`src/rtl/seq_det_n_pkg.sv`:
```
// Shared definitions for the seq_det_n serial sequence detector.
//   state_e : one-hot FSM encoding (IDLE / LOAD / DETECT)
//   ST_W    : width of the state vector
package seq_det_pkg;
  localparam int ST_W = 3;

  typedef enum logic [ST_W-1:0] {
    S_IDLE   = 3'b001,
    S_LOAD   = 3'b010,
    S_DETECT = 3'b100
  } state_e;
endpackage

```
`src/rtl/seq_det_n_if.sv`:
```
// Bit-stream, control and status bundle for seq_det_n.
//   master : stream source / controller (drives din, din_valid, load, mask,
//            overlap, clr_cnt; observes dout, pat_ready, match_cnt)
//   slave  : the detector itself
interface seq_det_n_if #(
  parameter int SEQ_W = 8,
  parameter int CNT_W = 8
);
  logic             din;
  logic             din_valid;
  logic             load;
  logic             mask_we;
  logic [SEQ_W-1:0] mask_in;
  logic             overlap;
  logic             clr_cnt;
  logic             dout;
  logic             pat_ready;
  logic [CNT_W-1:0] match_cnt;

  modport master (
    output din, din_valid, load, mask_we, mask_in, overlap, clr_cnt,
    input  dout, pat_ready, match_cnt
  );

  modport slave (
    input  din, din_valid, load, mask_we, mask_in, overlap, clr_cnt,
    output dout, pat_ready, match_cnt
  );
endinterface

```
`src/rtl/seq_shift_cmp.sv`:
```
// History shift register, fill counter and masked compare for seq_det_n.
//   clk, rst  : clock, async active-high reset
//   shift_en  : accept din into the history this cycle
//   clr       : empty the history (pattern just armed)
//   din       : serial bit
//   overlap   : 1 = keep fill after a match, 0 = restart the window
//   pat, mask : reference pattern and compare mask (1 = compare bit)
//   match     : combinational, valid in the cycle that shifts the final bit
module seq_shift_cmp #(
  parameter int SEQ_W = 8
) (
  input  logic             clk,
  input  logic             rst,
  input  logic             shift_en,
  input  logic             clr,
  input  logic             din,
  input  logic             overlap,
  input  logic [SEQ_W-1:0] pat,
  input  logic [SEQ_W-1:0] mask,
  output logic             match
);
  localparam int FW = $clog2(SEQ_W + 1);

  logic [SEQ_W-1:0] hist_q, hist_d, hist_n;
  logic [FW-1:0]    fill_q, fill_d, fill_n;

  always_comb begin
    hist_n = {hist_q[SEQ_W-2:0], din};
    fill_n = (fill_q == FW'(SEQ_W)) ? fill_q : fill_q + 1'b1;
    // Compare against the history including the bit arriving now, so dout
    // can be registered one edge after the final bit is sampled.
    match  = shift_en && (fill_n == FW'(SEQ_W)) && (((hist_n ^ pat) & mask) == '0);

    hist_d = hist_q;
    fill_d = fill_q;
    if (clr) begin
      hist_d = '0;
      fill_d = '0;
    end else if (shift_en) begin
      hist_d = hist_n;
      // Non-overlapping: a match consumes the window, SEQ_W fresh bits needed.
      fill_d = (match && !overlap) ? '0 : fill_n;
    end
  end

  always_ff @(posedge clk or posedge rst) begin
    if (rst) begin
      hist_q <= '0;
      fill_q <= '0;
    end else begin
      hist_q <= hist_d;
      fill_q <= fill_d;
    end
  end
endmodule

```
`src/rtl/seq_det_n.sv`:
```
// Parametrised serial sequence detector (SOF / flag / stuff-pattern watch).
//   clk, rst : clock, async active-high reset
//   bus      : seq_det_n_if slave -- din/din_valid stream, load (serial
//              MSB-first pattern load), mask_we/mask_in, overlap, clr_cnt;
//              outputs dout (1-cycle match pulse), pat_ready, match_cnt
module seq_det_n
  import seq_det_pkg::*;
#(
  parameter int SEQ_W = 8,
  parameter int CNT_W = 8
) (
  input  logic        clk,
  input  logic        rst,
  seq_det_n_if.slave  bus
);
  localparam int          LDW  = $clog2(SEQ_W);
  localparam logic [LDW-1:0] LAST = LDW'(SEQ_W - 1);

  state_e           state_q, state_d;
  logic [SEQ_W-1:0] pat_q, pat_d;
  logic [SEQ_W-1:0] mask_q, mask_d;
  logic [LDW-1:0]   ld_cnt_q, ld_cnt_d;
  logic             dout_q, dout_d;
  logic             pat_ready_q, pat_ready_d;
  logic [CNT_W-1:0] cnt_q, cnt_d;
  logic             shift_en, hist_clr, match;

  seq_shift_cmp #(.SEQ_W(SEQ_W)) u_cmp (
    .clk      (clk),
    .rst      (rst),
    .shift_en (shift_en),
    .clr      (hist_clr),
    .din      (bus.din),
    .overlap  (bus.overlap),
    .pat      (pat_q),
    .mask     (mask_q),
    .match    (match)
  );

  always_comb begin
    state_d     = state_q;
    pat_d       = pat_q;
    ld_cnt_d    = ld_cnt_q;
    pat_ready_d = pat_ready_q;
    mask_d      = bus.mask_we ? bus.mask_in : mask_q;
    cnt_d       = cnt_q;
    dout_d      = 1'b0;
    shift_en    = 1'b0;
    hist_clr    = 1'b0;

    unique case (state_q)
      S_IDLE: begin
        if (bus.load) begin
          state_d  = S_LOAD;
          ld_cnt_d = '0;
        end
      end
      S_LOAD: begin
        if (!bus.load) begin
          state_d = S_IDLE;                 // abort: partial pattern discarded
        end else if (bus.din_valid) begin
          pat_d    = {pat_q[SEQ_W-2:0], bus.din};
          ld_cnt_d = ld_cnt_q + 1'b1;
          if (ld_cnt_q == LAST) begin
            state_d     = S_DETECT;
            pat_ready_d = 1'b1;
            hist_clr    = 1'b1;
          end
        end
      end
      S_DETECT: begin
        if (bus.load) begin
          // Reload request: this cycle's din is dropped, not loaded.
          state_d     = S_LOAD;
          pat_ready_d = 1'b0;
          ld_cnt_d    = '0;
        end else begin
          shift_en = bus.din_valid;
          dout_d   = match;
          if (match && (cnt_q != '1)) cnt_d = cnt_q + 1'b1;
        end
      end
      default: state_d = S_IDLE;
    endcase

    if (bus.clr_cnt) cnt_d = '0;          // clear beats a coincident match
  end

  always_ff @(posedge clk or posedge rst) begin
    if (rst) begin
      state_q     <= S_IDLE;
      pat_q       <= '0;
      mask_q      <= '1;
      ld_cnt_q    <= '0;
      dout_q      <= 1'b0;
      pat_ready_q <= 1'b0;
      cnt_q       <= '0;
    end else begin
      state_q     <= state_d;
      pat_q       <= pat_d;
      mask_q      <= mask_d;
      ld_cnt_q    <= ld_cnt_d;
      dout_q      <= dout_d;
      pat_ready_q <= pat_ready_d;
      cnt_q       <= cnt_d;
    end
  end

  assign bus.dout      = dout_q;
  assign bus.pat_ready = pat_ready_q;
  assign bus.match_cnt = cnt_q;
endmodule

```
`src/flat_wrapper.sv`:
```
// flat-port wrapper written by rule: the top's interface ports become plain ports
module seq_det_n_flat import seq_det_pkg::*;
#(
  parameter int SEQ_W = 8,
  parameter int CNT_W = 8
)
  (clk, rst, bus_din, bus_din_valid, bus_load, bus_mask_we, bus_mask_in, bus_overlap, bus_clr_cnt, bus_dout, bus_pat_ready, bus_match_cnt);
  seq_det_n_if #(.SEQ_W(SEQ_W), .CNT_W(CNT_W)) bus_i ();
  input  logic clk;
  input  logic rst;
  input wire logic [$bits(bus_i.din)-1:0] bus_din;
  input wire logic [$bits(bus_i.din_valid)-1:0] bus_din_valid;
  input wire logic [$bits(bus_i.load)-1:0] bus_load;
  input wire logic [$bits(bus_i.mask_we)-1:0] bus_mask_we;
  input wire logic [$bits(bus_i.mask_in)-1:0] bus_mask_in;
  input wire logic [$bits(bus_i.overlap)-1:0] bus_overlap;
  input wire logic [$bits(bus_i.clr_cnt)-1:0] bus_clr_cnt;
  output wire logic [$bits(bus_i.dout)-1:0] bus_dout;
  output wire logic [$bits(bus_i.pat_ready)-1:0] bus_pat_ready;
  output wire logic [$bits(bus_i.match_cnt)-1:0] bus_match_cnt;
  assign bus_i.din = bus_din;
  assign bus_i.din_valid = bus_din_valid;
  assign bus_i.load = bus_load;
  assign bus_i.mask_we = bus_mask_we;
  assign bus_i.mask_in = bus_mask_in;
  assign bus_i.overlap = bus_overlap;
  assign bus_i.clr_cnt = bus_clr_cnt;
  assign bus_dout = bus_i.dout;
  assign bus_pat_ready = bus_i.pat_ready;
  assign bus_match_cnt = bus_i.match_cnt;
  seq_det_n #(.SEQ_W(SEQ_W), .CNT_W(CNT_W)) u_core (.clk(clk), .rst(rst), .bus(bus_i));
endmodule
```
`config.mk`:
```
export PLATFORM = asap7
export DESIGN_NAME = seq_det_n_flat
export DESIGN_NICKNAME = d
export VERILOG_FILES = /design/src/rtl/seq_det_n_pkg.sv /design/src/rtl/seq_det_n_if.sv /design/src/rtl/seq_shift_cmp.sv /design/src/rtl/seq_det_n.sv /design/src/flat_wrapper.sv
export SDC_FILE = /design/constraint.sdc
export NUM_CORES = 1
export LEC_CHECK = 0
export BUFFER_PORTS_ARGS = -buffer_cell BUFx2_ASAP7_75t_R
export CAP_MARGIN = 30
export CORE_AREA = 2.5 2.5 10.8 11
export CORNER = BC
export CTS_CLUSTER_DIAMETER = 40
export DETAILED_ROUTE_END_ITERATION = 7
export DIE_AREA = 0 0 13.3 13.5
export PLACE_DENSITY_LB_ADDON = 0.05
export SYNTH_ARGS = -nofsm -noshare
export SYNTH_HDL_FRONTEND = slang
export SYNTH_SLANG_ARGS = --single-unit
```
`constraint.sdc`:
```
# times in ps, capacitances in fF
create_clock -name clk -period 205 [get_ports clk]
set_input_delay 10.25 -clock clk [delete_from_list [all_inputs] [get_ports clk]]
set_output_delay 10.25 -clock clk [all_outputs]
set_load 1 [all_outputs]
```
* Yosys cells after proc, flatten, opt, wreduce, memory -nomap -nowiden *
Index checks and enable logic that the tools add are counted.

operators by class
  $add $sub $neg = 3
  multiply operators = 0
  divide/modulo/power cells = 0
  order comparisons = 0
  eq/ne operators = 15
  shift-type cells = 0
  muxes and demuxes = 32
  bitwise gates (word level) = 2
  reductions and logical operators = 17

operators with widths
  cell                                                  number
  2-to-1 mux 8 bit                                      4
  2-to-1 mux 3 bit                                      7
  2-to-1 mux 4 bit                                      4
  2-to-1 mux 7 bit                                      2
  2-to-1 mux 1 bit                                      12
  one-hot mux 3 bit (2 select lines)                    2
  nonzero test 2 bit                                    5
  AND reduction 3 bit                                   3
  adder 8 x 1 -> 8 bit (second input constant)          1
  bitwise AND 8 bit                                     1
  equality test 4 bit (second input constant)           2
  logical NOT 8 bit                                     1
  != test 8 bit (second input constant)                 1
  bitwise XOR 8 bit                                     1
  equality test 3 bit (second input constant)           2
  != test 2 x 1 -> 1 bit (second input constant)        3
  != test 2 bit (second input constant)                 3
  AND reduction 5 bit                                   1
  adder 4 x 1 -> 4 bit (second input constant)          1
  logical AND 1 bit                                     4
  AND reduction 4 bit                                   1
  adder 3 x 1 -> 3 bit (second input constant)          1
  equality test 3 x 1 -> 1 bit (second input constant)  1
  equality test 3 x 2 -> 1 bit (second input constant)  1
  other kinds (5)                                       5

word-level totals
  register bits = 43
  bits in latches = 0
  bits in writable memories = 0
  memory bits (read-only) = 0
  bits of input ports = 16
  output and inout bits = 10
  word-level logic and storage cells = 78
  memories kept = 0

* Logic depth before layout (Yosys ltp) *
Gate-level depths: netlist of the first run.

  depth after elaboration = 10
  gate-level depth with buffers = 7
  depth with buffers taken out = 5

* By module *
From an unflattened synthesis of the first run, not the netlist that was laid out.

second synthesis, totals
  cell total of the unflattened synthesis = 245
  area total of the unflattened synthesis = 34.905 µm²

by module, submodules not included
  module         instances  cells an instance  area an instance (µm²)  sequential area each (µm²)
  seq_det_n      1          178                24.596                  12.131
  seq_shift_cmp  1          67                 10.308                  4.170

* Worst setup path before layout of the first run *
OpenSTA, ideal clock, no wires.

  path type = register to register
  from = reg u_core.u_cmp.fill_q[0]
  to = reg u_core.cnt_q[4] (netlist: u_core.bus.match_cnt[4])
  library setup time = 14.8 ps
  arrival = 184.3 ps
  data required time = 190.2 ps
  slack = 5.9 ps
  cell stages (with the launch flop) = 7
  period minus slack after synthesis = 199.1 ps
  cells stage by stage = DFFASRHQNx1 OR3x1 XNOR2x2 AND4x2 BUFx6f AO21x1 AND3x2

on the way
  longest elaborated chain between the ends = 8
  elaborated cells between the ends (all ways) = 9
  classes of those cells = add/sub: 1; eq/ne: 2; mux: 1; reduce/logical: 5

RTL lines
  what                                                                line                 text
  start, declared                                                     seq_shift_cmp.sv:25  logic [FW-1:0] fill_q, fill_d, fill_n;
  start signal, assigned                                              seq_shift_cmp.sv:52  fill_q <= fill_d;
  adder 4 x 1 -> 4 bit / equality test 4 bit (equally long branches)  seq_shift_cmp.sv:29  fill_n = (fill_q == FW'(SEQ_W)) ? fill_q : fill_q + 1'b1;
  2-to-1 mux 4 bit *                                                  seq_shift_cmp.sv:29
  equality test 4 bit *                                               seq_shift_cmp.sv:32  match = shift_en && (fill_n == FW'(SEQ_W)) && (((hist_n ^ pat) & mask) == '0);
  logical AND 1 bit * (2 in a row)                                    seq_shift_cmp.sv:32
  logical AND 1 bit *                                                 seq_det_n.sv:80      if (match && (cnt_q != '1)) cnt_d = cnt_q + 1'b1;
  nonzero test 2 bit (no source line) *                               --
  AND reduction 3 bit (no source line) *                              --
  end signal, assigned                                                seq_det_n.sv:105     cnt_q <= cnt_d;
  end, declared                                                       seq_det_n.sv:25      logic [CNT_W-1:0] cnt_q, cnt_d;

Mark *: on every way between the ends. The rest lies on a longest branch, timed or not.
A chain may end at the register's enable or synchronous reset.

* Worst setup path in the final report of the first run *
  from = reg u_core.cnt_q[3] (netlist: u_core.bus.match_cnt[3])
  to = reg u_core.cnt_q[4] (netlist: u_core.bus.match_cnt[4])

on the way
  longest elaborated chain between the ends = 5
  elaborated cells between the ends (all ways) = 9
  classes of those cells = add/sub: 1; eq/ne: 1; mux: 4; reduce/logical: 3

RTL lines
  what                  line             text
  adder 8 x 1 -> 8 bit  seq_det_n.sv:80
  2-to-1 mux 8 bit      seq_det_n.sv:80
  2-to-1 mux 8 bit      seq_det_n.sv:72  if (bus.load) begin
  2-to-1 mux 8 bit      seq_det_n.sv:51  unique case (state_q)
  2-to-1 mux 8 bit      seq_det_n.sv:86  if (bus.clr_cnt) cnt_d = '0;

Parallel ways exist; a longest one is shown, timed or not. The select of a mux whose other input is x is not followed.

==> results of run 1 <==
==> stage by stage <==
step / cell area [sq um] / hold WS (ps) / std cells / utilization (%) / worst slack (ps)
floorplan: 35.4 / 4.83 / 256 / - / 5.91
global placement: 40.3 / 20.8 / 357 / 60.3 / 11.3
detailed placement: 40.3 / 20.6 / 357 / 60.3 / 10.2
CTS: 43.0 / 1.43 / 390 / 64.2 / 4.80
global route: 43.3 / 1.63 / 394 / 64.7 / 4.45
finish: 43.3 / 3.81 / 394 / 64.7 / 8.04
==> critical path, stage by stage (launching register included) <==
cell and delay (ps):
DFFASRHQNx1 50, OR5x1 39, OR4x1 40, AND5x1 28, NAND2x1 10, AND3x2 20
==> worst max path at each step <==
stage          slack [ps]                    start  cells after the start                       to
2_1_floorplan           6   u_core.u_cmp.fill_q[0]                      6  u_core.bus.match_cnt[4]
3_3_place_gp           11        u_core.state_q[2]                      6  u_core.bus.match_cnt[2]
3_5_place_dp           10        u_core.state_q[2]                      6  u_core.bus.match_cnt[2]
4_1_cts                 5        u_core.state_q[2]                      6  u_core.bus.match_cnt[2]
5_1_grt                 4  u_core.bus.match_cnt[3]                      5  u_core.bus.match_cnt[4]
6_report                8  u_core.bus.match_cnt[3]                      5  u_core.bus.match_cnt[4]
==> power by group through the flow <==
stage,clock [mW],combinational (mW),sequential (mW)
floorplan,0,0.185,0.349
global route,0.195,0.264,0.342
detailed placement,0,0.241,0.346
finish,0.185,0.253,0.337
global placement,0,0.239,0.345
CTS,0.188,0.251,0.337
==> cell usage in the layout (no fill, tap or decap), drive strengths merged <==
master,count
AND2,11
AND3,15
AND4,6
AND5,6
AO21,9
AO22,1
AOI21,10
AOI211,1
AOI22,1
BUF,86
DFFASRHQN,43
INV,26
NAND2,18
NAND3,1
NOR2,5
OA21,13
OA211,1
OA22,4
OAI21,3
OAI22,7
OR2,1
OR3,3
OR4,6
OR5,3
TIEHI,43
XNOR2,8
XOR2,3
==> Yosys cell counts, drive strengths merged (4+ instances only) <==
cell / instances
DFFASRHQN: 43
INV: 25
NAND2: 18
AND3: 15
OA21: 13
AND2: 11
AOI21: 10
AO21: 9
BUF: 9
XNOR2: 8
OAI22: 7
AND4: 6
AND5: 6
OR4: 6
NOR2: 5
OA22: 4
==> state kept, by name (all words and copies together) (netlist names) <==
name                  count
u_core.u_cmp.fill_q       4
u_core.bus.match_cnt      8
u_core.ld_cnt_q           3
u_core.mask_q             8
u_core.bus.dout           1
u_core.u_cmp.hist_q       7
u_core.bus.pat_ready      1
u_core.state_q            3
u_core.pat_q              8
==> final cells by class <==
| class | count | share of cell area (%) |
|---|---|---|
| Multi-Input combinational cell | 136 | 35.0 |
| Tap cell | 60 | 4.04 |
| Inverter | 25 | 2.76 |
| Clock inverter | 1 | 0.202 |
| Clock buffer | 7 | 1.65 |
| Timing Repair Buffer | 79 | 14.4 |
| Sequential cell | 43 | 37.7 |
| Tie cell | 43 | 4.34 |
==> timing repair <==
item / in CTS / in global routing
setup buffers: 0 / 3
endpoints found under the hold margin: 19 / 1
hold buffers: 25 / 1
endpoints found under the setup margin: 0 / 2
==> cell families (layout without fill, tap and decap cells) <==
logic type	count (synthesis)	in the layout	share of synthesized area (%)
and+or+nand+nor	75	75	22.5
AOI/OAI and AO/OA	50	50	17.3
DFF	43	43	48.5
buffers and inverters	34	112	6.25
xor gates and xnor gates	11	11	5.25
other	1	43	0.130
==> routing by layer <==
layer / up-vias / global-route usage (%)
M7: - / 0
M6: 0 / 0
M5: 0 / 1.49
M4: 27 / 1.51
M3: 121 / 8.80
M2: 1307 / 9.43
M1: 936 / -
==> run metrics, run 1 <==
clock root buffer=BUFx2; cell count after synthesis=214; max_slew headroom=65.3%; ANT nets after route=0; unrepaired setup endpoints after global routing=no; NumNets Final=349; post-CTS sizing=0; per-cell routed wire length=1.60 um; Power Total=0.775 mW; status=finished, final reports clean; syn avg cell area=0.157 sq um; routed length on M4=56 um; dpl hpwl=491 um; Sw Ratio=34.1%; Core Footprint=66.9 sq um; M3 wire len=306 um; Worst setup SP type=flip-flop; Fmax=5080 MHz; global-route wire length before repair=1.03 mm; crit path DAT=228 ps; Area Growth Syn to Fin=28.9%; Die ar.=180 sq um; Clk pwr share=23.9%; DRT iter0 DRCs=84; Power Density=17,900 nW/um^2; Critical Path Fanout Max=6; worst hold start=bus_din; worst skew pair latency=41 ps; TritonCTS clock tree=done; Seq cells post-synth=43; Clock Sinks=43; max-cap violation count=0; Clock transition at path regs=29 ps; Worst Reg-to-Reg Cells=5; Synth top area share=48.5%; Setup-failing EPs final=0; Internal Power=0.511 mW; drt via density=6.07; Slew Limit Fails=0; Final Hold Vio Count=0; capturing point of the worst reg2reg path=u_core.bus.match_cnt[4]; Max H-tree Level=2; PortBufs=25; Netlist cell types=37; Hold EP=u_core.u_cmp.hist_q[0]; DR pass1 iterations=4; vias in the first global route=2,148; area of the multi-input gates=15.1 sq um; Layout Skew=3.70 ps; Ant. Diodes=0; Post-Route WL=631 um; Core Rows=30; fraction of layout cells with a size suffix above 1=42.8%; CTS buffer count=5; Total GRT Usage=4.37%; die width=13.3 um; ys flop type=DFFASRHQNx1; Initial Utilization=50.2%; largest net degree at the start of global routing=17; reg-to-reg startpoint=u_core.bus.match_cnt[3]; M2 Routed Length=245 um; crit path kind=reg2reg; Logic pwr share=32.6%; I/O pin cnt=26; synth warn=1; largest cells by area after synthesis=DFFASRHQNx1 49%, NAND2x1 4.4%, OA21x2 4.0%; total grt overflow=0; Synth area leader=DFFASRHQNx1; Max Used Layer=M5; Least-Margin Pin Slew=111 ps; drc violations=0; global placer's final weighted congestion=0.572; Post-Syn Area=33.6 sq um; Max VDD drop=4.34 mV; Post-Route Setup TNS=0 ps; Die Span Y=13.5 um; WHS Path Cells=5; sequential power share=43.5%; Hold Path Class=in2reg; worst path required time=236 ps; NetSw=0.264 mW; asr flop ratio synth=100%; fillers=358; period utilisation layout=96.1%; crit path time final=197 ps; r2r setup slk=8 ps; Clock Path Buffers=2; Seq. cell area=16.3 sq um; crit end category=flip-flop; LEAKAGE=23.1 nW; sequential share of the synthesized area=48.5%; Vias=2,391
Note: power is estimated with default switching activity, not from simulation.
==> run 2: changes to the inputs <==
- PLACE_DENSITY: not set -> 0.75
- PLACE_DENSITY_LB_ADDON: 0.05 -> not set
==> run metrics, run 2 (same netlist as run 1, synthesis figures left out) <==
Post-Route Setup TNS=0 ps (unchanged); CTS buffer count=5 (unchanged); DR pass1 iterations=3 (-1); Clock Sinks=43 (unchanged); worst skew pair latency=41 ps (about the same); clock root buffer=BUFx2; Post-Route WL=635 um (+0.63%); GR peak layer=M2; Least-Margin Pin Slew=100 ps (-11.1 ps); max-cap violation count=0 (unchanged); Internal Power=0.521 mW (+2.1%); crit path time final=201 ps (+3.99 ps); period utilisation layout=98.0% (+1.9 points); Hold EP=u_core.mask_q[2]; worst hold start=bus_mask_in[2]; Area Growth Syn to Fin=28.8% (about the same); Worst Reg-to-Reg Cells=6 (+1); most common cell after layout, fill and taps aside=BUFx2; vias in the first global route=2,243 (+4.4%); Power Density=18,100 nW/um^2 (+1.2%); per-cell routed wire length=1.62 um (+0.89%); CP max-delay cell=DFFASRHQNx1; capturing point of the worst reg2reg path=u_core.bus.match_cnt[2]; TritonCTS clock tree=done; M3 GRT Util=8.67% (-0.13 points); most frequent cells in the layout=59 x BUFx2, 43 x DFFASRHQNx1, 43 x TIEHIx1; fillers=350 (-2.2%); LEAKAGE=22.9 nW (-0.73%); Core Rows=30 (unchanged); max_slew headroom=68.7% (+3.5 points); Max VDD drop=4.06 mV (-6.3%); critical-path cell list=OR3x1 -> XNOR2x2 -> AND4x2 -> BUFx6f -> AO21x1 -> AND3x2; largest net degree at the start of global routing=17 (unchanged); Core Footprint=66.9 sq um (unchanged); Total GRT Usage=4.35% (-0.027 points); crit path kind=reg2reg; dpl hpwl=492 um (+0.18%); Hold Path Class=in2reg; Logic pwr share=31.8% (-0.8 points); unrepaired setup endpoints after global routing=no; I/O pin cnt=26 (unchanged); die width=13.3 um (unchanged); crit end category=flip-flop; drt via density=6.14 (+1.1%); global placer's final weighted congestion=0.553 (-3.4%); ANT nets after route=0 (unchanged); crit path DAT=230 ps (+2 ps); Worst path max stage delay=48 ps (-2 ps); reg-to-reg startpoint=u_core.u_cmp.fill_q[2]; Sw Ratio=33.5% (-0.64 points); Vias=2,412 (+0.88%); PortBufs=25 (unchanged); worst path required time=234 ps (-2 ps); Clock transition at path regs=30 ps (about the same); Worst setup SP type=flip-flop; Initial Utilization=50.2% (unchanged); drc violations=0 (unchanged); M2 usage=9.39% (-0.039 points); Power Total=0.784 mW (+1.1%); WHS Path Cells=4 (-1); Clk pwr share=25.3% (+1.4 points); global-route wire length before repair=1.03 mm (+0.19%); Die ar.=180 sq um (unchanged); Ant. Diodes=0 (unchanged); Clock Path Buffers=2 (unchanged); Die Span Y=13.5 um (unchanged); Layout Skew=4.03 ps (+0.330 ps); Critical Path Fanout Max=7 (+1); Final Hold Vio Count=0 (unchanged); Slew Limit Fails=0 (unchanged); fraction of layout cells with a size suffix above 1=42.6% (-0.17 points); r2r setup slk=4 ps (-4 ps); Setup-failing EPs final=0 (unchanged); status=finished, final reports clean; M4 usage=1.12% (-0.39 points); sequential power share=42.9% (-0.6 points); Max H-tree Level=2 (unchanged); Fmax=4980 MHz (-2.0%); DRT iter0 DRCs=53 (-37%); total grt overflow=0 (unchanged); NetSw=0.262 mW (-0.75%); NumNets Final=348 (-0.29%)
==> run 2: changes by cell type in the layout (fill, tap and decap cells not counted), sizes merged <==
cell and delta:
BUF -1
==> run 2: worst max-delay path by stage <==
stage | from | endpoint | slack, ps | cells past startpoint
6_report | u_core.u_cmp.fill_q[2] | u_core.bus.match_cnt[2] | 4 | 6
3_3_place_gp | u_core.u_cmp.fill_q[2] | u_core.bus.match_cnt[2] | 14 | 6
2_1_floorplan | u_core.u_cmp.fill_q[0] | u_core.bus.match_cnt[4] | 6 | 6
3_5_place_dp | u_core.bus.match_cnt[3] | u_core.bus.match_cnt[4] | 11 | 5
4_1_cts | u_core.u_cmp.fill_q[2] | u_core.bus.match_cnt[3] | 6 | 6
5_1_grt | u_core.bus.match_cnt[3] | u_core.bus.match_cnt[4] | 0.4 | 5
==> run 2: metal layers <==
metal | wire, um | vias up
M4 | 45 | 25
M2 | 241 | 1325
M7 | 0 | -
M3 | 317 | 128
M1 | - | 934
M5 | 29 | 0
M6 | 0 | 0
==> run 2: timing repair <==
item | 4_1_cts | 5_1_grt
hold endpoints to repair | 24 | 2
hold buffers | 27 | 2
setup buffers | 0 | 0
setup endpoints to repair | 0 | 2
resized for setup | 0 | 0
==> run 2: stage by stage <==
stage | hold slack, ps | cell area (sq um) | utilization, % | std cells | worst slack, ps
detailed placement | 19.9 | 40.3 | 60.2 | 356 | 10.9
floorplan | 4.83 | 35.4 | - | 256 | 5.91
finish | 3.74 | 43.3 | 64.6 | 393 | 4.04
CTS | 1.04 | 43.1 | 64.4 | 391 | 5.61
global placement | 20.3 | 40.3 | 60.2 | 356 | 13.7
global route | 0.361 | 43.3 | 64.6 | 393 | 0.414
==> run 2: worst max-delay path: cells and delay by family (launching register included) <==
kind | cells | cell delay (ps)
simple gates | 3 | 82
flops | 1 | 48
xor+xnor | 1 | 23
buf+inv | 1 | 19
compound gates | 1 | 13
==> run 2: cell type report <==
cell class	count	area (sq um)	share of cell area [%]
Sequential cell	43	16.3	37.7
Multi-Input combinational cell	136	15.1	35.0
Inverter	25	1.20	2.76
Tap cell	60	1.75	4.04
Clock buffer	7	0.773	1.79
Clock inverter	1	0.0729	0.169
Timing Repair Buffer	78	6.15	14.2
Tie cell	43	1.88	4.35
==> run 2: power by group through the flow <==
stage	combinational, mW	sequential [mW]	clock, mW
final	0.249	0.336	0.198
after detailed placement	0.236	0.344	0
after global routing	0.260	0.339	0.210
after global placement	0.234	0.344	0
after floorplan	0.185	0.349	0
after CTS	0.247	0.337	0.199
==> run 3: changes to the inputs <==
- CORE_AREA: 2.5 2.5 10.8 11 -> 2.5 2.5 10.6 10.8
- CTS_CLUSTER_SIZE: not set -> 25
- DIE_AREA: 0 0 13.3 13.5 -> 0 0 13.1 13.3
- PLACE_DENSITY: 0.75 -> 0.78
==> run metrics, run 3 (same netlist as run 1, synthesis figures left out) <==
worst skew pair latency=40 ps (about the same); Vias=2,392 (-0.83%); Internal Power=0.468 mW (-10%); max_slew headroom=67.7% (-1.0 points); Die Span Y=13.3 um (-1.5%); largest net degree at the start of global routing=17 (unchanged); most common cell after layout, fill and taps aside=BUFx2; Clk pwr share=18.6% (-6.7 points); Power Density=16,900 nW/um^2 (-6.7%); Final Hold Vio Count=0 (unchanged); unrepaired setup endpoints after global routing=no; Worst path max stage delay=56 ps (+8 ps); vias in the first global route=2,249 (+0.27%); Post-Route WL=629 um (-0.94%); Max VDD drop=3.65 mV (-10%); DRT iter0 DRCs=54 (+1.9%); post-CTS setup repair buffer count=0 (unchanged); crit path kind=reg2reg; DP Area=40.3 sq um (unchanged); Clock Sinks=43 (unchanged); M3 wire len=314 um (-0.95%); dpl hpwl=490 um (-0.33%); design area=42.6 sq um (-1.6%); global placer's final weighted congestion=0.563 (+1.8%); Ant. Diodes=0 (unchanged); DR pass1 iterations=3 (unchanged); Core Footprint=65.2 sq um (-2.6%); Layout Skew=4.14 ps (+0.114 ps); Clock transition at path regs=27 ps (-4 ps); Worst setup SP type=flip-flop; Non-Filler Instances=387 (-1.5%); most frequent cells in the layout=56 x BUFx2, 43 x DFFASRHQNx1, 43 x TIEHIx1; Post-Route Setup TNS=0 ps (unchanged); ANT nets after route=0 (unchanged); clock root buffer=BUFx2; global-route wire length before repair=1.04 mm (+0.29%); Slew Limit Fails=0 (unchanged); Hold Path Class=in2reg; Core Rows=30 (unchanged); critical-path cell list=INVx5 -> AND5x2 -> AND4x2 -> BUFx6f -> AO21x1 -> AND3x2; M2 Routed Length=235 um (-2.5%); status=finished, final reports clean; CTS buffer count=5 (unchanged); Max Used Layer=M5; Power Total=0.719 mW (-8.2%); PortBufs=25 (unchanged); NumNets Final=344 (-1.1%); period utilisation layout=96.6% (-1.4 points); Logic pwr share=34.4% (+2.6 points); Setup-failing EPs final=0 (unchanged); routed length on M4=45 um (unchanged); Area Growth Syn to Fin=26.7%; Critical Path Fanout Max=7 (unchanged); fraction of layout cells with a size suffix above 1=41.6% (-1.1 points); crit path time final=198 ps (-2.90 ps); per-cell routed wire length=1.63 um (+0.59%); Least-Margin Pin Slew=103 ps (+3.31 ps); TritonCTS clock tree=done; DP Cell Count=356 (unchanged); drt via density=6.18 (+0.71%); drc violations=0 (unchanged); total grt overflow=0 (unchanged); sequential power share=46.9% (+4.0 points); worst path required time=233 ps (about the same); Total GRT Usage=4.52% (+0.17 points); NetSw=0.251 mW (-4.3%); Die ar.=174 sq um (-3.0%); Fmax=5050 MHz (+1.5%); CP max-delay cell=DFFASRHQNx1; Initial Utilization=51.5% (+1.3 points); max-cap violation count=0 (unchanged); crit end category=flip-flop; I/O pin cnt=26 (unchanged); Top delay family on crit path=simple AND/OR/NAND/NOR gates; die width=13.1 um (-1.5%); crit path DAT=226 ps (-4 ps); WHS=2.93 ps (-0.815 ps); LEAKAGE=22.4 nW (-2.0%); Max H-tree Level=2 (unchanged); Crit path buffers/inverters=2 (+1); Sw Ratio=34.9% (+1.4 points); Clock Path Buffers=2 (unchanged)
-- run 3: cell count changes in the layout (fill, tap and decap cells not counted) --
| cell | previous run | this run |
|---|---|---|
| BUFx12 | 1 | 0 |
| BUFx8 | 1 | 0 |
| INVx3 | 1 | 0 |
| BUFx2 | 59 | 56 |
-- run 3: worst reg2reg max path, stage delays in order, from the launching register on --
cell and delay (ps):
DFFASRHQNx1 56, INVx5 10, AND5x2 28, AND4x2 37, BUFx6f 20, AO21x1 14
AND3x2 20
-- run 3: per-layer routing --
metal	track usage (%)	up-vias
M7	0	-
M6	0	0
M5	2.25	0
M4	1.14	19
M3	8.71	123
M2	9.98	1326
M1	-	924
-- run 3: metrics by stage --
| step | utilization (%) | setup slack, ps |
|---|---|---|
| floorplan | - | 5.91 |
| global placement | 61.8 | 13.8 |
| detailed placement | 61.8 | 12.0 |
| CTS | 65.3 | 7.34 |
| global route | 65.3 | 1.51 |
| finish | 65.3 | 6.94 |
-- run 3: power groups by stage --
stage / clock network (mW) / logic, mW / registers, mW
after global placement: 0 / 0.233 / 0.344
after global routing: 0.145 / 0.259 / 0.340
after CTS: 0.135 / 0.246 / 0.337
final: 0.134 / 0.248 / 0.337
after detailed placement: 0 / 0.236 / 0.345
after floorplan: 0 / 0.185 / 0.349
-- run 3: worst paths after layout --
kind,start,end,slack [ps],depth (start not counted)
min in group asynchronous,rst,u_core.mask_q[5],6,3
min,bus_din_valid,u_core.ld_cnt_q[2],3,3
max in group asynchronous,rst,u_core.mask_q[6],148,4
max,u_core.state_q[2],u_core.bus.match_cnt[2],7,6
max reg2reg,u_core.state_q[2],u_core.bus.match_cnt[2],7,6
min reg2reg,u_core.bus.pat_ready,u_core.bus.pat_ready,40,1
-- run 3: cell type report --
cell class              count  area [sq um]
clock buffers               6         0.437
fillers                   361          22.6
inverters                  25          1.20
multi-input cells         136          15.1
flip-flops and latches     43          16.3
well taps                  60          1.75
tie cells                  43          1.88
repair buffers             74          5.86
-- run 3: what timing repair did --
action                                 4_1_cts  5_1_grt
gates resized for setup                      0        0
hold buffers                                25        0
endpoints found under the hold margin       23        0
